--- config.mk ---
export PLATFORM = asap7
export DESIGN_NAME = scan_chain_ctrl_flat
export DESIGN_NICKNAME = d
export VERILOG_FILES = /design/src/rtl/scan_pkg.sv /design/src/rtl/scan_chain_ctrl_if.sv /design/src/rtl/scan_chain_ctrl.sv /design/src/flat_wrapper.sv
export SDC_FILE = /design/constraint.sdc
export NUM_CORES = 1
export LEC_CHECK = 0
export BUFFER_PORTS_ARGS = -buffer_cell BUFx4_ASAP7_75t_R
export CAP_MARGIN = 10
export CORE_MARGIN = 1.2
export CORE_UTILIZATION = 50
export CORNER = TC
export DETAILED_ROUTE_END_ITERATION = 8
export GPL_TIMING_DRIVEN = 0
export PLACE_DENSITY = 0.87
export SETUP_SLACK_MARGIN = 30.0
export SLEW_MARGIN = 20
export SYNTH_ARGS = -nofsm -noshare
export SYNTH_HDL_FRONTEND = slang
export SYNTH_SLANG_ARGS = --single-unit
--- constraint.sdc ---
# times in ps, capacitances in fF
create_clock -name CLK -period 224 [get_ports CLK]
set_input_delay 44.8 -clock CLK [delete_from_list [all_inputs] [get_ports CLK]]
set_output_delay 44.8 -clock CLK [all_outputs]
set_load 1 [all_outputs]
--- src/rtl/scan_pkg.sv ---
// Shared types and helpers for the scan chain controller.
package scan_pkg;

  typedef enum logic [1:0] {
    IDLE    = 2'd0,
    SHIFT   = 2'd1,
    CAPTURE = 2'd2,
    UNLOAD  = 2'd3
  } scan_state_t;

  // Counter width able to hold the value CHAIN_LEN.
  function automatic int unsigned cnt_width(input int unsigned chain_len);
    return $clog2(chain_len + 1);
  endfunction

endpackage

--- src/rtl/scan_chain_ctrl_if.sv ---
// Sequencer-side handshake between the test sequencer and the scan controller.
interface scan_chain_ctrl_if #(
  parameter int unsigned CHAIN_LEN = 8
);
  logic                 start;
  logic [CHAIN_LEN-1:0] pattern;
  logic                 busy;
  logic                 done;
  logic [CHAIN_LEN-1:0] response;

  modport master (output start, pattern, input busy, done, response);
  modport slave  (input start, pattern, output busy, done, response);
endinterface

--- src/rtl/scan_chain_ctrl.sv ---
// Loads a parallel pattern into a scan chain, pulses one capture cycle,
// then unloads the captured response as a parallel word.
module scan_chain_ctrl
  import scan_pkg::*;
#(
  parameter int unsigned CHAIN_LEN = 8
) (
  input  logic             CLK,
  input  logic             R,
  scan_chain_ctrl_if.slave seq,
  input  logic             SO,
  output logic             SE,
  output logic             SI
);

  localparam int unsigned CW = cnt_width(CHAIN_LEN);
  localparam int unsigned SW = CHAIN_LEN - 1;

  scan_state_t state, state_nx;

  logic [CW-1:0]        cnt, cnt_d;
  logic [SW-1:0]        load, load_d;
  logic [SW-1:0]        unload, unload_d;
  logic [CHAIN_LEN-1:0] resp, resp_d;
  logic                 busy, busy_d;
  logic                 done, done_d;
  logic                 se_d, si_d;
  logic                 cnt_last;

  assign cnt_last     = (cnt == CW'(CHAIN_LEN - 1));
  assign seq.busy     = busy;
  assign seq.done     = done;
  assign seq.response = resp;

  // State register
  always_ff @(posedge CLK) begin
    if (R) state <= IDLE;
    else   state <= state_nx;
  end

  // Next-state logic
  always_comb begin
    state_nx = state;
    case (state)
      IDLE:    if (seq.start) state_nx = SHIFT;
      SHIFT:   if (cnt_last)  state_nx = CAPTURE;
      CAPTURE:                state_nx = UNLOAD;
      UNLOAD:  if (cnt_last)  state_nx = IDLE;
      default:                state_nx = IDLE;
    endcase
  end

  // Next values for every registered output and datapath register
  always_comb begin
    se_d     = 1'b0;
    si_d     = 1'b0;
    busy_d   = busy;
    done_d   = 1'b0;
    cnt_d    = cnt;
    load_d   = load;
    unload_d = unload;
    resp_d   = resp;
    case (state)
      IDLE: begin
        if (seq.start) begin
          // bit 0 goes straight to SI; only the remaining bits need holding
          load_d = seq.pattern[CHAIN_LEN-1:1];
          si_d   = seq.pattern[0];
          se_d   = 1'b1;
          busy_d = 1'b1;
          cnt_d  = '0;
        end
      end
      SHIFT: begin
        si_d   = load[0];
        load_d = load >> 1;
        se_d   = !cnt_last;
        cnt_d  = cnt_last ? '0 : CW'(cnt + 1'b1);
      end
      CAPTURE: begin
        se_d  = 1'b1;
        cnt_d = '0;
      end
      UNLOAD: begin
        // first sample out of SO belongs to flop 0, so it ends up in bit 0
        unload_d = SW'({SO, unload} >> 1);
        se_d     = !cnt_last;
        cnt_d    = cnt_last ? '0 : CW'(cnt + 1'b1);
        if (cnt_last) begin
          resp_d = {SO, unload};
          done_d = 1'b1;
          busy_d = 1'b0;
        end
      end
      default: ;
    endcase
  end

  // Output and datapath registers
  always_ff @(posedge CLK) begin
    if (R) begin
      SE     <= 1'b0;
      SI     <= 1'b0;
      busy   <= 1'b0;
      done   <= 1'b0;
      cnt    <= '0;
      load   <= '0;
      unload <= '0;
      resp   <= '0;
    end else begin
      SE     <= se_d;
      SI     <= si_d;
      busy   <= busy_d;
      done   <= done_d;
      cnt    <= cnt_d;
      load   <= load_d;
      unload <= unload_d;
      resp   <= resp_d;
    end
  end

endmodule

--- src/flat_wrapper.sv ---
// flat-port wrapper written by rule: the top's interface ports become plain ports
module scan_chain_ctrl_flat import scan_pkg::*;
#(
  parameter int unsigned CHAIN_LEN = 8
)
  (CLK, R, SO, SE, SI, seq_start, seq_pattern, seq_busy, seq_done, seq_response);
  scan_chain_ctrl_if #(.CHAIN_LEN(CHAIN_LEN)) seq_i ();
  input  logic CLK;
  input  logic R;
  input  logic SO;
  output logic SE;
  output logic SI;
  input wire logic [$bits(seq_i.start)-1:0] seq_start;
  input wire logic [$bits(seq_i.pattern)-1:0] seq_pattern;
  output wire logic [$bits(seq_i.busy)-1:0] seq_busy;
  output wire logic [$bits(seq_i.done)-1:0] seq_done;
  output wire logic [$bits(seq_i.response)-1:0] seq_response;
  assign seq_i.start = seq_start;
  assign seq_i.pattern = seq_pattern;
  assign seq_busy = seq_i.busy;
  assign seq_done = seq_i.done;
  assign seq_response = seq_i.response;
  scan_chain_ctrl #(.CHAIN_LEN(CHAIN_LEN)) u_core (.CLK(CLK), .R(R), .seq(seq_i), .SO(SO), .SE(SE), .SI(SI));
endmodule
# After elaboration in Yosys (flattened, before gate mapping)
# Cells that the tools add are included.
[op_classes] muxes=17 add_sub_neg=1 eq_ne=7 magnitude_cmp=0 n_reduce_logical=10 shifts=0 bitwise_logic=1 n_div=0 multipliers=0
[ops] operator="7-bit case mux with 2 select lines" count=1
[ops] operator="4-bit case mux with 3 select lines" count=1
[ops] operator="4-bit 2-to-1 mux" count=2
[ops] operator="2-bit case mux with 4 select lines" count=1
[ops] operator="7-bit 2-to-1 mux" count=1
[ops] operator="2-bit 2-to-1 mux" count=3
[ops] operator="3-bit AND reduction" count=2
[ops] operator="1-bit 2-to-1 mux" count=5
[ops] operator="4-bit by 1-bit adder with 4-bit output (second input constant)" count=1
[ops] operator="2-bit equality test (second input constant)" count=2
[ops] operator="4-bit by 3-bit equality test with 1-bit output (second input constant)" count=1
[ops] operator="2-bit by 1-bit inequality test with 1-bit output (second input constant)" count=2
[ops] operator="1-bit case mux with 2 select lines" count=2
[ops] operator="2-bit AND reduction" count=2
[ops] operator="2-bit nonzero test" count=2
[ops] operator="2-bit OR reduction" count=2
[ops] operator="1-bit case mux with 3 select lines" count=1
[ops] operator="2-bit by 1-bit equality test with 1-bit output (second input constant)" count=1
[ops] operator="2-bit zero test" count=1
[ops] operator="2-bit inequality test (second input constant)" count=1
[ops] operator="1-bit zero test" count=1
[ops] operator="1-bit inverter" count=1
[totals] ram_bits=0 output_inout_bits=12 in_bits=12 rom_bits=0 reg_bits=32 elab_cells=45 memories=0 latch_bits=0

# Logic depth before layout (Yosys ltp)
# Gate-level depths: netlist of run 1.
[logic_depth] word_depth=3 depth_mapped=5 ltp_nobuf=4

# Worst setup path before layout of run 1
# OpenSTA, ideal clock, no wires.
[synth_path] kind="reg2reg" start="register u_core.state[0]" end="register u_core.resp[4], in the netlist u_core.seq.response[4]" setup_ps=20.1 period_less_slack_ps=229.1 stages_incl_launch_ff=6 n_path_buf=1 t_required_ps=203.9 arrival_time_ps=209.0 setup_slack_ps=-5.1 path_cell_list="DFFHQNx1 OR2x2 OR5x2 BUFx6f NAND2x1 OA211x2"
[synth_between] elab_chain_cells=2
[synth_lines] item="start, declared" line="scan_chain_ctrl.sv:19" rtl="scan_state_t state, state_nx;"
[synth_lines] item="start signal, assigned" line="scan_chain_ctrl.sv:38" rtl="else state <= state_nx;"
[synth_lines] item="2-bit equality test" line="scan_chain_ctrl.sv:63" rtl="case (state)"
[synth_lines] item="2-bit AND reduction (no line)"
[synth_lines] item="end signal, assigned" line="scan_chain_ctrl.sv:118" rtl="resp <= resp_d;"
[synth_lines] item="end, declared" line="scan_chain_ctrl.sv:24" rtl="logic [CHAIN_LEN-1:0] resp, resp_d;"
# Every way passes these cells.
# A chain may end at the register's enable or synchronous reset.

# Final worst setup path of run 1
# Same ends and word-level chain as after synthesis.

==> results of run 1 <==
==> layout make-up <==
cell class / count / area [um^2] / area share (%)
Sequential cell: 32 / 9.33 / 34.3
Buffer: 8 / 0.831 / 3.05
Clock buffer: 7 / 0.642 / 2.36
Multi-Input combinational cell: 86 / 9.23 / 33.9
Inverter: 22 / 1.04 / 3.80
Clock inverter: 1 / 0.0729 / 0.268
Timing Repair Buffer: 47 / 4.80 / 17.6
Tap cell: 44 / 1.28 / 4.71
==> where the power goes <==
part,total [mW],switching (mW),internal [mW]
Combinational,0.0435,0.0189,0.0246
Sequential,0.176,0.00287,0.174
Clock,0.106,0.0588,0.0474
Total,0.326,0.0806,0.246
==> synth_stat cells <==
| cell type | number |
|---|---|
| OA211x2 | 17 |
| NAND2x1 | 21 |
| INVx2 | 1 |
| OR5x1 | 1 |
| OA33x2 | 1 |
| OR2x2 | 3 |
| BUFx2 | 6 |
| AND3x1 | 9 |
| OA22x2 | 1 |
| AOI21x1 | 4 |
| XNOR2x2 | 1 |
| BUFx6f | 1 |
| AO21x1 | 7 |
| AOI221x1 | 2 |
| AND2x2 | 3 |
| NOR3x1 | 1 |
| DFFHQNx1 | 32 |
| OR5x2 | 1 |
| OAI21x1 | 3 |
| AO22x1 | 1 |
| INVx1 | 21 |
| OA21x2 | 5 |
| NOR2x1 | 5 |
| BUFx3 | 1 |
==> critical path, stage by stage, from the launching register on <==
cell      delay (ps)
DFFHQNx1          59
OR2x2             29
OR5x2             53
BUFx6f            25
NAND2x1           11
OA211x2           27
==> state kept, by name, summed over array words and instances (netlist names) <==
register,flops
u_core.state,2
u_core.SE,1
u_core.SI,1
u_core.load,7
u_core.seq.response,8
u_core.seq.busy,1
u_core.cnt,4
u_core.seq.done,1
u_core.unload,7
==> path summary, 6_finish.rpt <==
check,from,slack [ps],end
max,u_core.state[0],7,u_core.seq.response[4]
min,seq_pattern[5],19,u_core.load[4]
max reg2reg,u_core.state[0],7,u_core.seq.response[4]
min reg2reg,u_core.load[1],63,u_core.load[1]
==> through the flow <==
step,utilization (%),setup slack (ps),setup TNS (ps),area [um^2]
global placement,63.2,-4.37,-4.37,23.5
CTS,70.0,4.45,0,26.0
detailed placement,63.2,-5.46,-5.46,23.5
global route,73.2,3.92,0,27.2
finish,73.2,7.28,0,27.2
floorplan,-,3.66,0,20.0
==> repair_timing <==
action                     in CTS  in global routing
setup endpoints to repair      27                 36
hold buffers                    0                  0
resized for setup               6                 17
pin swaps                       8                 12
setup buffers                  17                  8
==> logic make-up (layout without fill, tap and decap cells) <==
family          Yosys count  count (layout)  synth area share (%)
buf+inv                  30              85                  8.28
compound gates           41              41                  23.9
flops                    32              32                  46.9
xor+xnor                  1               1                 0.806
simple gates             44              44                  20.1
==> cells in the final DEF, fill, tap and decap left out, types with 4 or more instances in the layout <==
master    netlist  layout
DFFHQNx1       32      32
BUFx3           1      23
INVx1          21      21
NAND2x1        21      19
OA211x2        17      17
BUFx4           0      13
BUFx2           6       9
BUFx4f          0       9
AND3x1          9       8
BUFx6f          1       7
AO21x1          7       7
OA21x2          5       5
NOR2x1          5       5
AOI21x1         4       4
==> per-layer routing <==
metal / up-vias / share of wire [%] / global-route usage [%] / routed length (um)
M1: 604 / - / - / -
M2: 744 / 38 / 11.9 / 137
M6: 0 / 0 / 0 / 0
M7: - / 0 / 0 / 0
M3: 72 / 48 / 11.5 / 176
M5: 0 / 3.9 / 2.62 / 14
M4: 18 / 9.6 / 3.65 / 35
==> results.yml, run 1 <==
pwr:
  p_leak_nw: 28.7
  power_mw: 0.326
  power_density_mw_per_mm2: 12000
  ir_drop_mv: 4.11
timing:
  period_minus_slack_ps: 217
  clock_skew_ps: 4.08
  hold_ws_ps: 18.7
  fin_crit_sh_pct: 96.8
  slew_violations: 0
  timing.fmax_ghz: 4.61
  finalSetupViolCount: 0
  rsz0062_at_grt: "yes"
  hold_viol: 0
  slew_headroom_pct: 84.8
  worstMarginPinSlew_ps: 48.7
clocking:
  clock_sinks: 32
  cts_buffers: 5
  h-tree-depth: 2
  cts.clk_slew.worst_paths_ps: 31
  clkLatencyLatePin_ps: 52
  cts_tree: "built"
  root_buffer: "BUFx2"
  clk_path_buf_depth: 2
critical_path:
  critPathMaxFanout: 8
  cp-end-kind: "flip-flop"
  timing.critical_path.arrival_ps: 258
  criticalPathCategory: "flip-flop to flip-flop"
  r2r_cells: 5
  critPathRequiredTime_ps: 265
  start_kind: "flip-flop"
layout:
  fill_cells: 169
  drive_gt1_share_pct: 48.8
  syn2layout_area_growth_pct: 36.9
  diodes: 0
  post_layout_nonfiller_instances: 247
  layout.nets: 214
die:
  die_area_um2: 75.8
  fp-row-count: 22
  core_region_area_um2: 37.2
  start_util_pct: 53.4
  io_pins: 24
  die_w_um: 8.71
  fp.dieH_um: 8.71
worst_hold_path:
  min_path_type: "input port to flip-flop"
  hold_depth: 3
synthesis:
  yosys.area.top_type_share_pct: 46.9
  ys_types: 24
  avgSynthCellArea_um2: 0.134
  synth_cells: 148
  ys_top_cells_by_area: "DFFHQNx1 (47%), OA211x2 (10%), NAND2x1 (9.2%)"
  yosysSeqAreaShare_pct: 46.9
  synth_area_leader_cell: "DFFHQNx1"
  yosys_warnings: 1
  synth.net_count: 160
  syn_area_um2: 19.9
  ys_seq_elements: 32
detailed_routing:
  vias_per_cell: 5.82
  via_count: 1438
  dr.pass1.iters: 3
  antenna_left: 0
  drt_iter0_drc: 25
  routedWlPerCell_um: 1.47
  drc: 0
  wl_um: 363
grt:
  grt_pass1_wl_um: 588
  overflow: 0
  grt_max_degree: 11
  grt_pass1_vias: 1365
  grt.total_usage_pct: 6.06
status:
  status: "complete, no violations"
placed_design:
  dp.cells: 214
  io_buffers: 22
  place.detailed.hpwl_um: 235
  gp_congestion: 0.471
job:
  drv_cap: 0
Note: power is estimated with default switching activity, not from simulation.
==> run 2: changes to the inputs <==
--- a/config.mk
+++ b/config.mk
@@ -8,11 +8,11 @@
 export BUFFER_PORTS_ARGS = -buffer_cell BUFx4_ASAP7_75t_R
 export CAP_MARGIN = 10
 export CORE_MARGIN = 1.2
-export CORE_UTILIZATION = 50
+export CORE_UTILIZATION = 56
 export CORNER = TC
 export DETAILED_ROUTE_END_ITERATION = 8
 export GPL_TIMING_DRIVEN = 0
-export PLACE_DENSITY = 0.87
+export PLACE_DENSITY = 0.91
 export SETUP_SLACK_MARGIN = 30.0
 export SLEW_MARGIN = 20
 export SYNTH_ARGS = -nofsm -noshare
==> constraint.sdc (replaced) <==
# times in ps, capacitances in fF
create_clock -name CLK -period 200 [get_ports CLK]
set_input_delay 40 -clock CLK [delete_from_list [all_inputs] [get_ports CLK]]
set_output_delay 40 -clock CLK [all_outputs]
set_load 1 [all_outputs]
==> results.yml, run 2 (synthesis gave the netlist of run 1 again) <==
detailed_routing:
  dr.pass1.iters: 2
  drc: 0
  vias_per_cell: 6.47
  routedWlPerCell_um: 1.86
  antenna_left: 0
  wl_um: 468
  drt_iter0_drc: 54
  via_count: 1625
clocking:
  root_buffer: "BUFx2"
  clkLatencyLatePin_ps: 51
  clock_sinks: 32
  cts_buffers: 5
  h-tree-depth: 2
  cts.clk_slew.worst_paths_ps: 29
  cts_tree: "built"
  clk_path_buf_depth: 2
critical_path:
  critPathMaxFanout: 8
  criticalPathCategory: "flip-flop to flip-flop"
  crit_chain: "OR2x2, OR5x2, BUFx6f, NAND2x1, OA211x2"
  rrSetupSlack_ps: -18
  start_kind: "flip-flop"
  slowest_stage: "DFFHQNx1"
  r2r_cells: 5
  cp-end-kind: "flip-flop"
  slowest_delay_ps: 59
  critPathRequiredTime_ps: 239
  timing.critical_path.arrival_ps: 258
layout:
  final_area_um2: 28.5
  final_cell_mix: "DFFHQNx1 (32), BUFx3 (27), INVx1 (20)"
  diodes: 0
  drive_gt1_share_pct: 55.0
  layout.nets: 221
  post-route-util_pct: 85.4
  largest_reg_flops: 8
  mostFrequentLayoutCell: "DFFHQNx1"
  syn2layout_area_growth_pct: 43.3
timing:
  rsz0062_at_grt: "yes"
  period_minus_slack_ps: 218
  finalSetupViolCount: 16
  timing.fmax_ghz: 4.58
  clock_skew_ps: 4.13
  slew_headroom_pct: 84.1
  fin_crit_sh_pct: 109
  setup_slack_ps: -18.2
  slew_violations: 0
  hold_viol: 0
  worstMarginPinSlew_ps: 51.0
pwr:
  ir_drop_mv: 11.0
  power_density_mw_per_mm2: 12500
  internal-power_mw: 0.268
  seq_power_share_pct: 55.4
  p_clk_share_pct: 29.3
  p_leak_nw: 31.6
  switching_share_pct: 24.9
  p_sw_mw: 0.0887
  p_comb_share_pct: 15.3
placed_design:
  gp_congestion: 0.455
  place.detailed.hpwl_um: 244
  io_buffers: 22
  place_area_um2: 23.4
job:
  drv_cap: 0
die:
  core_region_area_um2: 33.4
  die_area_um2: 69.9
  fp-row-count: 21
  fp.dieH_um: 8.36
  start_util_pct: 59.6
  io_pins: 24
  die_w_um: 8.36
worst_hold_path:
  min_path_type: "input port to flip-flop"
  hold_depth: 3
grt:
  grt_pass1_wl_um: 630
  grt_pass1_vias: 1417
  grt_max_degree: 11
  overflow: 0
  grt.total_usage_pct: 7.26
status:
  violations: "negative setup slack"
  status: "finished with violations"
run 2: worst paths after layout:
check	start	to
setup / recovery	u_core.state[0]	u_core.seq.response[4]
setup reg to reg	u_core.state[0]	u_core.seq.response[4]
hold reg to reg	u_core.load[0]	u_core.load[0]
hold / removal	seq_pattern[5]	u_core.load[4]
run 2: timing repair:
item / in CTS / in global routing
setup buffers: 16 / 15
gates cloned: 1 / 0
hold buffers: 0 / 0
gates resized for setup: 18 / 29
pin swaps: 7 / 20
endpoints found under the setup margin: 41 / 43
run 2: metal layers:
layer	part of all wire (%)	routed length [um]	track usage (%)	vias up
M1	-	-	-	617
M2	34	161	14.6	876
M3	53	246	14.5	115
M4	9.4	44	3.54	17
M5	3.2	15	3.17	0
M6	0	0	0	0
M7	0	0	0	-
run 2: power by group through the flow:
stage | Combinational (mW) | Clock, mW | Sequential, mW
after global routing | 0.0565 | 0.109 | 0.198
after global placement | 0.0395 | 0 | 0.206
after floorplan | 0.0293 | 0 | 0.205
final | 0.0547 | 0.105 | 0.198
after detailed placement | 0.0402 | 0 | 0.206
after CTS | 0.0435 | 0.104 | 0.198
run 2: worst max-delay path: cells and delay by family (launching register included):
kind	cells	cell delay, ps
buffers and inverters	1	26
DFF	1	59
and+or+nand+nor	3	94
AOI/OAI and AO/OA	1	26
run 2: cell type report:
class                           instances  area [um^2]
Buffer                                  8        0.948
Fill cell                             121         4.87
Inverter                               22         1.08
Sequential cell                        32         9.33
Multi-Input combinational cell         86         9.67
Timing Repair Buffer                   54         5.66
Clock buffer                            7        0.598
Tap cell                               42         1.22
run 2: stage by stage:
| step | hold WS (ps) | cells | setup slack (ps) | setup TNS, ps | total power [mW] |
|---|---|---|---|---|---|
| 4_1_cts | 14.2 | 236 | -20.5 | -160 | 0.345 |
| 3_3_place_gp | 52.6 | 212 | -28.1 | -154 | 0.245 |
| 6_report | 16.2 | 251 | -18.2 | -195 | 0.357 |
| 3_5_place_dp | 53.9 | 212 | -29.5 | -176 | 0.246 |
| 5_1_grt | 15.7 | 251 | -22.3 | -295 | 0.363 |
| 2_1_floorplan | 48.0 | 148 | -20.3 | -42.1 | 0.235 |
==> run 3: changes to the inputs <==
--- a/config.mk
+++ b/config.mk
@@ -12,7 +12,7 @@
 export CORNER = TC
 export DETAILED_ROUTE_END_ITERATION = 8
 export GPL_TIMING_DRIVEN = 0
-export PLACE_DENSITY = 0.91
+export PLACE_DENSITY_LB_ADDON = 0.05
 export SETUP_SLACK_MARGIN = 30.0
 export SLEW_MARGIN = 20
 export SYNTH_ARGS = -nofsm -noshare
==> results.yml, run 3 (synthesis gave the netlist of run 1 again) <==
pwr:
  internal-power_mw: 0.268
  p_leak_nw: 33.0
  p_clk_share_pct: 29.8
  ir_drop_mv: 9.91
  seq_power_share_pct: 55.3
  p_sw_mw: 0.0893
  power_mw: 0.358
  switching_share_pct: 25.0
  p_comb_share_pct: 14.9
  power_density_mw_per_mm2: 12300
clocking:
  h-tree-depth: 2
  clock_sinks: 32
  cts_tree: "built"
  cts.clk_slew.worst_paths_ps: 31
  clk_path_buf_depth: 2
  clkLatencyLatePin_ps: 52
  root_buffer: "BUFx2"
  cts_buffers: 5
  ctsHoldBuffers: 0
placed_design:
  gp_congestion: 0.491
  io_buffers: 22
  place.detailed.hpwl_um: 239
die:
  die_area_um2: 69.9
  die_w_um: 8.36
  io_pins: 24
  fp.dieH_um: 8.36
  fp-row-count: 21
  core_region_area_um2: 33.4
  start_util_pct: 59.6
timing:
  finalSetupViolCount: 19
  hold_ws_ps: 13.8
  hold_viol: 0
  clock_skew_ps: 5.31
  slew_violations: 0
  period_minus_slack_ps: 221
  timing.fmax_ghz: 4.52
  worstMarginPinSlew_ps: 48.3
  fin_crit_sh_pct: 111
  slew_headroom_pct: 84.9
  rsz0062_at_grt: "yes"
  setup_slack_ps: -21.3
layout:
  final_cell_mix: "DFFHQNx1 (32), BUFx3 (30), INVx1 (20)"
  drive_gt1_share_pct: 54.7
  mostFrequentLayoutCell: "DFFHQNx1"
  layout.nets: 225
  syn2layout_area_growth_pct: 45.7
  largest_reg_flops: 8
  post-route-util_pct: 86.9
  diodes: 0
grt:
  grt_max_degree: 11
  grt_pass1_vias: 1384
  grt_pass1_wl_um: 600
  grt.total_usage_pct: 6.87
  overflow: 0
detailed_routing:
  antenna_left: 0
  drc: 0
  vias_per_cell: 6.16
  dr.pass1.iters: 3
  routedWlPerCell_um: 1.73
  wl_um: 444
  drt_iter0_drc: 24
  via_count: 1578
status:
  status: "finished with violations"
  violations: "negative setup slack"
critical_path:
  critPathRequiredTime_ps: 240
  critPathMaxFanout: 3
  timing.critical_path.arrival_ps: 261
  criticalPathCategory: "flip-flop to flip-flop"
  cp-end-kind: "flip-flop"
  start_kind: "flip-flop"
worst_hold_path:
  min_path_type: "input port to flip-flop"
job:
  drv_cap: 0
## run 3: cell type report
type	count	area, um^2
Sequential cell	32	9.33
Clock buffer	8	0.627
Buffer	8	1.12
Timing Repair Buffer	58	6.01
Fill cell	131	4.39
Tap cell	42	1.22
Inverter	22	1.08
Multi-Input combinational cell	86	9.59
## run 3: worst max-delay path: stages, from the launching register on
cell and delay, ps:
DFFHQNx1 59, OR2x2 29, OR5x2 56, BUFx3 27
NAND2x1 11, OA211x2 27
## run 3: what timing repair did
action / in CTS / in global routing
endpoints found under the setup margin: 41 / 43
setup buffers: 16 / 19
resized for setup: 19 / 32
cloned: 1 / 0
pin swaps: 9 / 15
## run 3: path summary, 6_finish.rpt
path,start,end,slack (ps),cells after the start
worst min-delay path,R,u_core.cnt[1],14,2
worst max register to register,u_core.state[0],u_core.seq.response[3],-21,5
worst min register to register,u_core.load[1],u_core.load[1],64,1
worst max-delay path,u_core.state[0],u_core.seq.response[3],-21,5
## run 3: stage by stage
step | instance area [um^2] | setup slack (ps) | instances | TNS [ps]
after floorplan | 20.0 | -20.3 | 148 | -42.1
after global placement | 23.4 | -30.3 | 212 | -183
after detailed placement | 23.4 | -30.9 | 212 | -185
after CTS | 25.9 | -12.9 | 237 | -91.6
after global routing | 29.0 | -26.5 | 256 | -311
final | 29.0 | -21.3 | 256 | -201
## run 3: metal layers
metal	wire length [um]	vias up	track usage, %
M4	44	20	3.00
M7	0	-	0
M5	20	0	3.30
M2	157	826	15.0
M1	-	626	-
M6	0	0	0
M3	221	106	12.7
## run 3: power groups by stage
stage                     Sequential [mW]  Combinational (mW)  Clock, mW
after CTS                           0.198              0.0437      0.107
after detailed placement            0.206              0.0402          0
after global routing                0.198              0.0556      0.114
final                               0.198              0.0535      0.107
after global placement              0.206              0.0396          0
after floorplan                     0.205              0.0293          0
